File: src/rtl/de_hazard_ctrl_pkg.sv
// Shared definitions for the decode-stage hazard controller (optional HAZARD_PERF_EN perf counters live in the top).
// Holds the FSM encoding, pending-write counter sizing and the controller-to-FE bundle width.
`ifndef DE_HAZARD_CTRL_PKG_SV
`define DE_HAZARD_CTRL_PKG_SV

`define HZ_FE_BUS_W 2

package de_hazard_ctrl_pkg;
  localparam int CNT_W   = 2;
  localparam int CNT_MAX = (1 << CNT_W) - 1;

  typedef enum logic [0:0] {
    HZ_RUN     = 1'b0,
    HZ_BR_WAIT = 1'b1
  } hz_state_e;
endpackage

`endif

File: src/rtl/de_hazard_ctrl_scoreboard.sv
// Per-register pending-write counters with retire/kill decrement, clamp at 0, registered busy_mask.
// Source-busy answers are combinational on post-decrement counters; saturation uses the current count.
module hz_scoreboard #(
  parameter int NREGS = 32,
  parameter int CNT_W = 2
) (
  input  logic             clk,
  input  logic             reset,
  input  logic             inc_vld,
  input  logic [4:0]       inc_reg,
  input  logic             ret_vld,
  input  logic [4:0]       ret_reg,
  input  logic             kill_vld,
  input  logic [4:0]       kill_reg,
  input  logic [4:0]       rs1,
  input  logic [4:0]       rs2,
  input  logic [4:0]       rd,
  output logic             rs1_busy,
  output logic             rs2_busy,
  output logic             rd_sat,
  output logic [NREGS-1:0] busy_mask
);

  logic [CNT_W-1:0] cnt     [NREGS];
  logic [CNT_W-1:0] cnt_dec [NREGS];
  logic [CNT_W-1:0] cnt_nxt [NREGS];
  logic [1:0]       ndec;

  always_comb begin
    ndec = 2'd0;
    for (int i = 0; i < NREGS; i++) begin
      cnt_dec[i] = cnt[i];
      cnt_nxt[i] = cnt[i];
    end
    // Entry 0 is never touched, so x0 retire/kill/issue fall through.
    for (int i = 1; i < NREGS; i++) begin
      ndec = {1'b0, ret_vld && (ret_reg == 5'(i))} + {1'b0, kill_vld && (kill_reg == 5'(i))};
      if ({2'b00, cnt[i]} >= (CNT_W + 2)'(ndec))
        cnt_dec[i] = cnt[i] - CNT_W'(ndec);
      else
        cnt_dec[i] = '0;
      cnt_nxt[i] = cnt_dec[i] + CNT_W'(inc_vld && (inc_reg == 5'(i)));
    end
  end

  assign rs1_busy = (cnt_dec[rs1] != '0);
  assign rs2_busy = (cnt_dec[rs2] != '0);
  assign rd_sat   = (cnt[rd] == {CNT_W{1'b1}});

  always_ff @(posedge clk) begin
    if (reset) begin
      for (int i = 0; i < NREGS; i++) cnt[i] <= '0;
      busy_mask <= '0;
    end else begin
      for (int i = 0; i < NREGS; i++) begin
        cnt[i]       <= cnt_nxt[i];
        busy_mask[i] <= (cnt_nxt[i] != '0);
      end
    end
  end

endmodule

File: src/rtl/de_hazard_ctrl.sv
// Decode-stage issue controller: scoreboard RAW/saturation checks, branch wait FSM, MUL occupancy timer.
// issue/stall_de/fe_hold are combinational this cycle; HAZARD_PERF_EN adds 32-bit stall-cause counters.
module de_hazard_ctrl
  import de_hazard_ctrl_pkg::hz_state_e;
  import de_hazard_ctrl_pkg::HZ_RUN;
  import de_hazard_ctrl_pkg::HZ_BR_WAIT;
#(
  parameter int NREGS   = 32,
  parameter int CNT_W   = de_hazard_ctrl_pkg::CNT_W,
  parameter int MUL_LAT = 3
) (
  input  logic             clk,
  input  logic             reset,
  input  logic             de_valid,
  input  logic [4:0]       de_rs1,
  input  logic [4:0]       de_rs2,
  input  logic             de_use_rs1,
  input  logic             de_use_rs2,
  input  logic             de_wr_reg,
  input  logic [4:0]       de_rd,
  input  logic             de_is_branch,
  input  logic             de_is_mul,
  input  logic             br_resolve,
  input  logic             wb_wr_reg,
  input  logic [4:0]       wb_regno,
  input  logic             kill_valid,
  input  logic [4:0]       kill_regno,
  output logic             issue,
  output logic             stall_de,
  output logic             fe_hold,
  output logic [NREGS-1:0] busy_mask
`ifdef HAZARD_PERF_EN
  ,
  output logic [31:0]      perf_raw_stalls,
  output logic [31:0]      perf_br_stalls,
  output logic [31:0]      perf_mul_stalls
`endif
);

  localparam int MW = (MUL_LAT > 1) ? $clog2(MUL_LAT + 1) : 1;

  hz_state_e     state, state_nxt;
  logic [MW-1:0] mul_cnt, mul_nxt;
  logic          mul_busy;
  logic          rs1_busy, rs2_busy, rd_sat;
  logic          raw, sat;

  hz_scoreboard #(.NREGS(NREGS), .CNT_W(CNT_W)) u_sb (
    .clk       (clk),
    .reset     (reset),
    .inc_vld   (issue && de_wr_reg && (de_rd != 5'd0)),
    .inc_reg   (de_rd),
    .ret_vld   (wb_wr_reg),
    .ret_reg   (wb_regno),
    .kill_vld  (kill_valid),
    .kill_reg  (kill_regno),
    .rs1       (de_rs1),
    .rs2       (de_rs2),
    .rd        (de_rd),
    .rs1_busy  (rs1_busy),
    .rs2_busy  (rs2_busy),
    .rd_sat    (rd_sat),
    .busy_mask (busy_mask)
  );

  assign raw      = (de_use_rs1 && (de_rs1 != 5'd0) && rs1_busy) ||
                    (de_use_rs2 && (de_rs2 != 5'd0) && rs2_busy);
  assign sat      = de_wr_reg && (de_rd != 5'd0) && rd_sat;
  assign mul_busy = (mul_cnt != '0);
  assign stall_de = de_valid && !issue;

  always_comb begin
    state_nxt = state;
    issue     = 1'b0;
    fe_hold   = 1'b0;
    case (state)
      HZ_RUN: begin
        issue = de_valid && !raw && !sat && !mul_busy;
        if (issue && de_is_branch) state_nxt = HZ_BR_WAIT;
      end
      HZ_BR_WAIT: begin
        fe_hold = !br_resolve;
        if (br_resolve) state_nxt = HZ_RUN;
      end
      default: state_nxt = HZ_RUN;
    endcase
  end

  always_comb begin
    mul_nxt = mul_cnt;
    if (issue && de_is_mul) mul_nxt = MW'(MUL_LAT - 1);
    else if (mul_busy)      mul_nxt = mul_cnt - MW'(1);
  end

  always_ff @(posedge clk) begin
    if (reset) begin
      state   <= HZ_RUN;
      mul_cnt <= '0;
    end else begin
      state   <= state_nxt;
      mul_cnt <= mul_nxt;
    end
  end

`ifdef HAZARD_PERF_EN
  // Stall cause priority: branch wait, then MUL occupancy, then operand/saturation.
  always_ff @(posedge clk) begin
    if (reset) begin
      perf_raw_stalls <= '0;
      perf_br_stalls  <= '0;
      perf_mul_stalls <= '0;
    end else if (stall_de) begin
      if (state == HZ_BR_WAIT) perf_br_stalls  <= perf_br_stalls + 32'd1;
      else if (mul_busy)       perf_mul_stalls <= perf_mul_stalls + 32'd1;
      else                     perf_raw_stalls <= perf_raw_stalls + 32'd1;
    end
  end
`endif

endmodule

File: config.mk
export PLATFORM = asap7
export DESIGN_NAME = de_hazard_ctrl
export DESIGN_NICKNAME = d
export VERILOG_FILES = /design/src/rtl/de_hazard_ctrl_pkg.sv /design/src/rtl/de_hazard_ctrl_scoreboard.sv /design/src/rtl/de_hazard_ctrl.sv
export SDC_FILE = /design/constraint.sdc
export NUM_CORES = 1
export LEC_CHECK = 0
export ABC_CLOCK_PERIOD_IN_PS = 910
export BUFFER_PORTS_ARGS = -buffer_cell BUFx2_ASAP7_75t_R
export CAP_MARGIN = 10
export CORE_MARGIN = 1
export CORE_UTILIZATION = 45
export CORNER = TC
export CTS_CLUSTER_SIZE = 24
export DETAILED_ROUTE_END_ITERATION = 8
export GPL_TIMING_DRIVEN = 1
export REMOVE_ABC_BUFFERS = 1
export SKIP_CTS_REPAIR_TIMING = 1
export SYNTH_ARGS = -nofsm -noshare
export SYNTH_HDL_FRONTEND = slang
export SYNTH_SLANG_ARGS = --single-unit
export TNS_END_PERCENT = 100
File: constraint.sdc
# times in ps, capacitances in fF
create_clock -name clk -period 910 [get_ports clk]
set_clock_uncertainty 20 [all_clocks]
set_input_delay 45.5 -clock clk [delete_from_list [all_inputs] [get_ports clk]]
set_output_delay 45.5 -clock clk [all_outputs]
set_load 5 [all_outputs]
After elaboration in Yosys (flattened, before gate mapping)
Memory sizes are Yosys's and may differ from the RTL's.
Cells that the tools add are included.
{"block": "totals", "register_bits": 35, "ram_bits": 64, "inputBits": 36, "output_inout_bits": 35, "wordCells": 493, "mem_count": 1}
{"block": "classes", "add_sub_neg": 94, "magnitude_cmp": 33, "n_eq_ne": 94, "n_mux": 79, "n_bitwise": 35, "n_reduce_logical": 153}
{"memory": "u_sb.cnt", "depth": 32, "width": 2, "read_ports": 33, "rd_ports_with_merged_regs": 0, "write_ports": 32, "line_no": "de_hazard_ctrl_scoreboard.sv:24", "text": "logic [CNT_W-1:0] cnt [NREGS];"}
{"op": "$eq 5x5->1 const B", "n": 48}
{"op": "$mux 2", "n": 69}
{"op": "$eq 5x4->1 const B", "n": 24}
{"op": "$logic_and 1x1->1", "n": 107}
{"op": "$reduce_bool 2->1", "n": 36}
{"op": "$add 1x1->2", "n": 31}
{"op": "$add 2x1->2", "n": 31}
{"op": "$ge 2x2->1", "n": 31}
{"op": "$sub 2x2->2", "n": 31}
{"op": "$eq 5x3->1 const B", "n": 12}
{"op": "$or 1x1->1", "n": 32}
{"op": "$eq 5x2->1 const B", "n": 6}
{"op": "$bmux 2 s5", "n": 2}
{"op": "$eq 5x1->1 const B", "n": 3}
{"op": "$reduce_bool 5->1", "n": 3}
{"op": "$ge 6x6->1 const B", "n": 2}
{"op": "$not 5->6", "n": 2}
{"op": "$mux 1", "n": 7}
{"op": "$logic_not 1->1", "n": 5}
{"op": "$eq 2x2->1 const B", "n": 1}
{"op": "$pmux 1 s2", "n": 1}
{"op": "$reduce_or 2->1", "n": 1}
{"op": "$sub 2x1->2 const B", "n": 1}
{"op": "$logic_or 1x1->1", "n": 1}
{"op": "$not 1->1", "n": 1}

Longest topological paths before layout
Gate-level depths: netlist of the first run.
{"block": "depth", "word_depth": 21, "ltp_mapped": 18}

Cells and area by module
A second synthesis of the first run with hierarchy kept.
{"block": "hier_totals", "cells_unflattened": 1034, "hier_area_um2": 120.708}
{"mod": "hz_scoreboard", "n_inst": 1, "cells_each": 1007, "area_each_um2": 117.617, "seq_area_each_um2": 27.119}
{"mod": "de_hazard_ctrl", "n_inst": 1, "cells_each": 27, "area_each_um2": 3.091, "seq_area_each_um2": 0.875}

Worst setup path before layout of the first run
No wires, ideal clock.
{"block": "synth_timing", "path_type": "input port to output port", "from": "input port kill_regno[2]", "to": "output port stall_de", "arrival_time_ps": 497.1, "path_slack_ps": 347.4, "path_stages": 15, "path_buffers": 2, "cell_sequence": "BUFx3 OR2x2 OR5x1 FAx1 AO21x1 OA21x2 OAI21x1 AOI211x1 OR4x1 OA211x2 AOI211x1 AOI21x1 OAI21x1 BUFx2 AND2x2"}
{"block": "synth_between", "elab_chain_len": 18, "elab_cells_between_ends": 204, "classes_between": "add/sub (62); order compare (31); eq/ne (31); mux (38); reduce/logical (42)"}
{"element": "start: declaration", "line_no": "de_hazard_ctrl.sv:27", "text": "input logic [4:0] kill_regno,"}
{"element": "$eq 5x5->1 (tied with other cells)", "line_no": "de_hazard_ctrl_scoreboard.sv:37", "text": "ndec = {1'b0, ret_vld && (ret_reg == 5'(i))} + {1'b0, kill_vld && (kill_reg == 5'(i))};"}
{"element": "$logic_and 1x1->1", "line_no": "de_hazard_ctrl_scoreboard.sv:37"}
{"element": "$add 1x1->2", "line_no": "de_hazard_ctrl_scoreboard.sv:37"}
{"element": "$sub 2x2->2 / $ge 2x2->1 (equally long branches)", "line_no": "de_hazard_ctrl_scoreboard.sv:39, de_hazard_ctrl_scoreboard.sv:38"}
{"element": "$mux 2", "line_no": "de_hazard_ctrl_scoreboard.sv:38", "text": "if ({2'b00, cnt[i]} >= (CNT_W + 2)'(ndec))"}
{"element": "$bmux 2 s5 (on tied branches)", "line_no": "de_hazard_ctrl_scoreboard.sv:46, de_hazard_ctrl_scoreboard.sv:47"}
{"element": "$mux 2 (on tied branches) (2 in a row)", "line_no": "de_hazard_ctrl_scoreboard.sv:46, de_hazard_ctrl_scoreboard.sv:47"}
{"element": "$reduce_bool 2->1 (on tied branches)", "line_no": "de_hazard_ctrl_scoreboard.sv:46, de_hazard_ctrl_scoreboard.sv:47"}
{"element": "$logic_and 1x1->1 (on tied branches)", "line_no": "de_hazard_ctrl.sv:66, de_hazard_ctrl.sv:67"}
{"element": "$logic_or 1x1->1 (*)", "line_no": "de_hazard_ctrl.sv:66", "text": "assign raw = (de_use_rs1 && (de_rs1 != 5'd0) && rs1_busy) ||"}
{"element": "$logic_not 1->1 (*)", "line_no": "de_hazard_ctrl.sv:78", "text": "issue = de_valid && !raw && !sat && !mul_busy;"}
{"element": "$logic_and 1x1->1 (*) (3 in a row)", "line_no": "de_hazard_ctrl.sv:78"}
{"element": "$mux 1 (*)", "line_no": "de_hazard_ctrl.sv:76", "text": "case (state)"}
{"element": "$logic_not 1->1 (*)", "line_no": "de_hazard_ctrl.sv:70", "text": "assign stall_de = de_valid && !issue;"}
{"element": "$logic_and 1x1->1 (*)", "line_no": "de_hazard_ctrl.sv:70"}
{"element": "end: declaration", "line_no": "de_hazard_ctrl.sv:29", "text": "output logic stall_de,"}
Mark *: on every way between the ends. The rest lies on a longest branch, timed or not. The select of a mux whose other input is x is not followed.

Worst setup path after layout of the first run
{"block": "layout_timing", "from": "input port kill_regno[0]", "to": "output port stall_de"}
The elaborated chain is that of the path after synthesis.

==> impl_metrics.csv, run 1 <==
group,metric,value,unit
status,outcome,"finished clean",
floorplanning,rows,63,
routing,ant_nets,0,
worst_hold_path,hold_class,"in2reg",
clock_tree,path_clk_slew,31,ps
clock_tree,htreeDepth,3,
synthesis,synth_area_leader_cell,"DFFHQNx1",
sta,layout_min_cycle_time,710.9,ps
clock_tree,cts.path.max_buffers,2,
place,portBuffers,69,
cells_and_area,drive_above_1_share,29.87,%
routing,wl_per_cell,3.184,um
worst_setup_path,worst_ep_arrival_time,645,ps
routing,m2_length,1519,um
routing,post-route-drc-count,0,
clock_tree,cts_buffers,9,
worst_setup_path,crit_required,845,ps
clock_tree,cts_sinks,96,
synthesis,yosys.area.top_type_share,21.26,%
sta,hold_viol_final,0,
cells_and_area,final_util,47.00,%
flow_run,drv_cap,0,
cells_and_area,area_growth,3.576,%
place,hpwl,3161,um
power_and_ir_drop,power_density,1982,mW/mm2
synthesis,synth_ff_type,"DFFHQNx1",
floorplanning,die_y,19.11,um
sta,holdWs,8.652,ps
sta,rsz0062_at_grt,"false",
place,dp_worst_setup_slack,214.5,ps
synthesis,avgSynthCellArea,0.1120,um2
floorplanning,die_x,19.11,um
synthesis,synthCells,1176,
synthesis,yosysSeqAreaShare,21.26,%
cells_and_area,diodes,0,
global_route,grt_pass1_wl,6022,um
synthesis,yosys_register_bits,96,
power_and_ir_drop,p_leak,125.8,nW
sta,fin_setup_tns,0,ps
synthesis,ys_warn_count,1,
routing,totalWireLength,4197,um
synthesis,yosysUniqueCellTypes,47,
clock_tree,clock_latency,70,ps
synthesis,ys_async_sr_fraction,0,%
worst_setup_path,crit_fanout,25,
place,place_congestion,0.6633,
clock_tree,cts_tree,"done",
clock_tree,cts_root_buf,"BUFx4",
worst_setup_path,reg2reg_depth,14,
worst_setup_path,end_kind,"output pin",
floorplanning,dieArea,365.1,um2
sta,drv_slew,0,
routing,wl_m3,1948,um
sta,max_freq,1.407,GHz
routing,vias,11670,
power_and_ir_drop,ir_drop,0.7679,mV
worst_hold_path,holdPathStages,4,
sta,fin_ws,199.1,ps
routing,wl_m4,596,um
global_route,grt_max_degree,69,
routing,via_per_inst,8.854,
routing,dr.pass1.iters,4,
sta,tightest_slew,240.1,ps
routing,drtIter0Drc,317,
sta,finalSetupViolCount,0,
sta,period_share,78.12,%
floorplanning,start_util,45.37,%
floorplanning,core,290.3,um2
global_route,grt_use_total,13.71,%
worst_setup_path,cp-start-kind,"input pin",
global_route,gr-total-overflow,0,
cells_and_area,fin_nets,1232,
floorplanning,pin_count,71,
synthesis,syn_area,131.7,um2
worst_setup_path,path_class,"in2out",
synthesis,ys_top_cells_by_area,"DFFHQNx1, NAND2x1, AO21x1",
sta,relSlewSlack,24.97,%
global_route,grt_pass1_vias,10080,
cells_and_area,n_fill_cell,1640,
-- flip-flops by register name, summed over array words and instances (netlist names) --
register / count
u_sb.cnt: 62
u_sb.busy_mask: 31
state: 1
mul_cnt: 2
-- routing by layer --
layer	vias to the layer above	share of wire [%]	track usage, %
M7	-	0.095	0.1547
M6	2	0	0
M3	972	46	26.49
M1	4257	-	-
M5	2	3.0	3.407
M4	111	14	5.031
M2	6326	36	31.91
-- cells in the final DEF (no fill, tap or decap), types with 6 or more instances in the layout --
cell type / Yosys / routed
AOI21x1: 35 / 35
INVx1: 123 / 122
NAND2x1: 103 / 103
XNOR2x2: 7 / 7
OAI21x1: 33 / 33
OA211x2: 48 / 48
OA31x2: 7 / 7
BUFx2: 56 / 72
AO221x1: 10 / 10
AO32x1: 20 / 20
FAx1: 9 / 9
AND2x2: 70 / 70
AND3x1: 54 / 54
OA21x2: 47 / 47
OR3x1: 55 / 55
BUFx4: 0 / 9
AOI22x1: 8 / 8
NOR2x1: 62 / 62
NAND3x1: 7 / 7
AO21x1: 82 / 82
DFFHQNx1: 96 / 96
OR2x2: 41 / 41
MAJx2: 11 / 11
OR4x1: 33 / 33
AND5x1: 30 / 30
BUFx4f: 3 / 6
AND4x1: 44 / 44
OA22x2: 8 / 8
OR5x1: 18 / 18
-- power breakdown --
part	internal (mW)	total [mW]	switching [mW]
Sequential	0.126	0.126	0.000681
Combinational	0.0231	0.0698	0.0467
Clock	0.0303	0.0741	0.0438
Total	0.179	0.270	0.0911
-- metrics by stage --
| stage | std cells | instance area, um2 | power (mW) |
|---|---|---|---|
| 2_1_floorplan | 1099 | 125.3 | 0.1752 |
| 3_3_place_gp | 1298 | 134.4 | 0.1998 |
| 3_5_place_dp | 1298 | 134.4 | 0.1998 |
| 4_1_cts | 1314 | 136.1 | 0.2699 |
| 5_1_grt | 1318 | 136.4 | 0.2765 |
| 6_report | 1318 | 136.4 | 0.2704 |
-- kinds of logic (layout without fill, tap and decap cells) --
family	Yosys count	count (layout)	synth area share (%)
compound gates	325	325	28.73
xor+xnor	8	8	0.9742
fa+ha+maj	20	20	2.491
buf+inv	203	219	9.045
flops	96	96	21.26
other cells	1	1	0.03321
simple gates	523	523	37.47
-- worst max-delay path, cell delays in order --
cell and delay (ps):
BUFx2 32, INVx1 43, AND3x1 72, NAND2x1 24, FAx1 93, AOI21x1 48, OAI21x1 16, AO21x1 24
OA211x2 36, OA31x2 27, AO21x1 27, OAI21x1 32, BUFx3 50, AND2x2 33, BUFx2 27
-- final timing paths --
| path | start | end | slack [ps] |
|---|---|---|---|
| worst min register to register | mul_cnt[0] | mul_cnt[0] | 41 |
| worst max-delay path | kill_regno[0] | stall_de | 199 |
| worst max register to register | u_sb.cnt[1][0] | u_sb.cnt[16][0] | 360 |
| worst min-delay path | de_is_mul | mul_cnt[1] | 9 |
-- synthesized netlist by cell type, types with 35 or more instances --
cell type  instances
AO21x1            82
INVx1            123
NAND2x1          103
OR3x1             55
NOR2x1            62
OA211x2           48
AND4x1            44
AOI21x1           35
OR2x2             41
BUFx2             56
AND3x1            54
OA21x2            47
AND2x2            70
DFFHQNx1          96
-- area by class of cell --
cell class	count	area, um2	area share (%)
Timing Repair Buffer	77	5.686	4.168
Inverter	126	5.570	4.083
Sequential cell	96	27.99	20.52
Clock inverter	1	0.07290	0.05344
Clock buffer	15	1.618	1.186
Multi-Input combinational cell	876	91.75	67.26
Tie cell	1	0.04374	0.03207
Tap cell	126	3.674	2.693
Power figures use the tool's default switching activity.
==> run 2: changes to the inputs <==
ABC_CLOCK_PERIOD_IN_PS = 670   (was 910)
clock period = 670 ps   (was 910 ps; I/O delays follow)
==> run 2 against run 1 <==
  * Total power up 39%
  * Via count rose by 3.2%
  * Die area stayed put
  * Critical endpoint unchanged
  * Highest routed layer is now M5
==> impl_metrics.csv, run 2 (synthesis gave the netlist of run 1 again) <==
group,metric,value,unit
power_and_ir_drop,p_leak,128.7,nW
clock_tree,cts.path.max_buffers,2,
worst_setup_path,end_kind,"output pin",
worst_hold_path,holdPathStages,3,
global_route,grt_use_total,14.07,%
floorplanning,rows,63,
clock_tree,cts_root_buf,"BUFx4",
routing,via_per_inst,8.993,
power_and_ir_drop,power,375.6,uW
global_route,gr-total-overflow,0,
worst_setup_path,r2r_start,"u_sb.cnt[1][0]",
worst_setup_path,cp_top_family,"compound AO/OA/AOI/OAI gates",
worst_hold_path,hp-start,"reset",
routing,m2_length,1588,um
sta,max_freq,1.589,GHz
clock_tree,htreeDepth,3,
sta,relSlewSlack,29.78,%
sta,hold_viol_final,0,
worst_hold_path,hold_class,"in2reg",
routing,drtIter0Drc,414,
routing,ant_nets,0,
clock_tree,path_clk_slew,31,ps
routing,wl_per_cell,3.235,um
sta,tightest_slew,224.7,ps
floorplanning,die_y,19.11,um
sta,period_share,93.96,%
routing,dr.pass1.iters,4,
worst_setup_path,rrSetupSlack,133,ps
cells_and_area,multi_input_area,91.75,um2
worst_setup_path,critical_path_buf_inv_count,3,
clock_tree,cts_sinks,96,
floorplanning,start_util,45.37,%
status,outcome,"finished clean",
sta,fin_setup_tns,0,ps
cells_and_area,fin_nets,1253,
cells_and_area,final_util,47.68,%
floorplanning,core,290.3,um2
cells_and_area,n_fill_cell,1564,
routing,wl_m3,1961,um
worst_setup_path,path_class,"in2out",
cells_and_area,regMostFlops,"u_sb.cnt",
worst_setup_path,worst_r2r_endpoint,"state",
cells_and_area,top_regs,"u_sb.cnt: 62 flops, u_sb.busy_mask: 31 flops, mul_cnt: 2 flops",
global_route,grt_pass1_vias,10050,
worst_setup_path,crit_fanout,29,
worst_setup_path,slowest_stage,"FAx1",
worst_setup_path,crit_required,617,ps
global_route,grt_max_degree,51,
place,place_congestion,0.6957,
power_and_ir_drop,ir_drop,0.9141,mV
place,portBuffers,69,
worst_setup_path,slowest_delay,65,ps
clock_tree,clock_latency,70,ps
cells_and_area,drive_above_1_share,31.08,%
cells_and_area,final_common_cell,"INVx1",
sta,rsz0062_at_grt,"false",
worst_setup_path,worst_ep_arrival_time,576,ps
cells_and_area,final_cell_mix,"INVx1, NAND2x1, DFFHQNx1, AO21x1, BUFx2",
sta,fin_ws,40.49,ps
routing,totalWireLength,4332,um
clock_tree,cts_tree,"done",
cells_and_area,diodes,0,
cells_and_area,area_growth,5.093,%
global_route,grt_pass1_wl,6193,um
flow_run,drv_cap,0,
sta,finalSetupViolCount,0,
place,dp_worst_setup_slack,49.37,ps
sta,layout_min_cycle_time,629.5,ps
place,hpwl,3303,um
floorplanning,pin_count,71,
worst_setup_path,crit_chain,"BUFx2 -> OR2x2 -> OR5x1 -> FAx1 -> AO21x1 -> OA21x2 -> OAI21x1 -> AOI211x1 -> OR4x1 -> OA211x2 -> AOI211x1 -> AOI21x1 -> OAI21x1 -> BUFx6f -> AND2x2 -> BUFx2",
sta,drv_slew,0,
worst_hold_path,worst_hold_path.endpoint,"u_sb.busy_mask[8]",
power_and_ir_drop,power_density,2713,mW/mm2
clock_tree,cts_buffers,9,
routing,vias,12040,
cells_and_area,largest_reg_flops,62,
worst_setup_path,cp-start-kind,"input pin",
worst_setup_path,reg2reg_depth,16,
routing,post-route-drc-count,0,
cells_and_area,regArea,27.99,um2
floorplanning,dieArea,365.1,um2
floorplanning,die_x,19.11,um
routing,wl_m4,691,um
[run 2: cell types whose count changed in the layout (fill, tap and decap cells not counted), sizes merged]
| cell | delta |
|---|---|
| BUF | +21 |
[run 2: worst max path at each step]
stage	startpoint	endpoint	slack, ps	cells past startpoint
final	kill_regno[3]	stall_de	40	16
after global routing	kill_regno[3]	stall_de	34	16
after CTS	kill_regno[3]	stall_de	56	16
after detailed placement	kill_regno[3]	u_sb.cnt[8][0]	49	15
after global placement	kill_regno[3]	u_sb.cnt[8][0]	55	15
after floorplan	kill_regno[0]	u_sb.cnt[3][1]	43	14
[run 2: final cells by class]
cell class / instances / area share (%)
Clock buffer: 15 / 1.232
Clock inverter: 1 / 0.05267
Inverter: 126 / 4.024
Multi-Input combinational cell: 876 / 66.29
Sequential cell: 96 / 20.23
Tap cell: 126 / 2.655
Tie cell: 1 / 0.03160
Timing Repair Buffer: 98 / 5.488
[run 2: report_power, final]
part | internal, mW | leakage [nW] | switching [mW] | total [mW]
Clock | 0.0457 | 2.17 | 0.0607 | 0.106
Combinational | 0.0335 | 106 | 0.0638 | 0.0974
Sequential | 0.171 | 21.0 | 0.000962 | 0.172
[run 2: per-stage QoR]
| stage | hold WS (ps) | std cells | cell area (um2) |
|---|---|---|---|
| after global routing | 1.698 | 1339 | 138.4 |
| after detailed placement | 41.26 | 1316 | 136.1 |
| after CTS | -22.83 | 1332 | 137.9 |
| after floorplan | 8.209 | 1099 | 125.3 |
| after global placement | 41.46 | 1316 | 136.1 |
| final | 3.040 | 1339 | 138.4 |
[run 2: worst min-delay path, cell delays in order]
cell	delay (ps)
BUFx2	13
BUFx3	39
AOI21x1	18
[run 2: metal layers]
layer / GRT usage (%) / part of all wire, % / up-vias
M1: - / - / 4299
M2: 33.24 / 37 / 6494
M3: 26.70 / 45 / 1143
M4: 6.482 / 16 / 105
M5: 2.294 / 2.1 / 0
M6: 0 / 0 / 0
M7: 0 / 0 / -
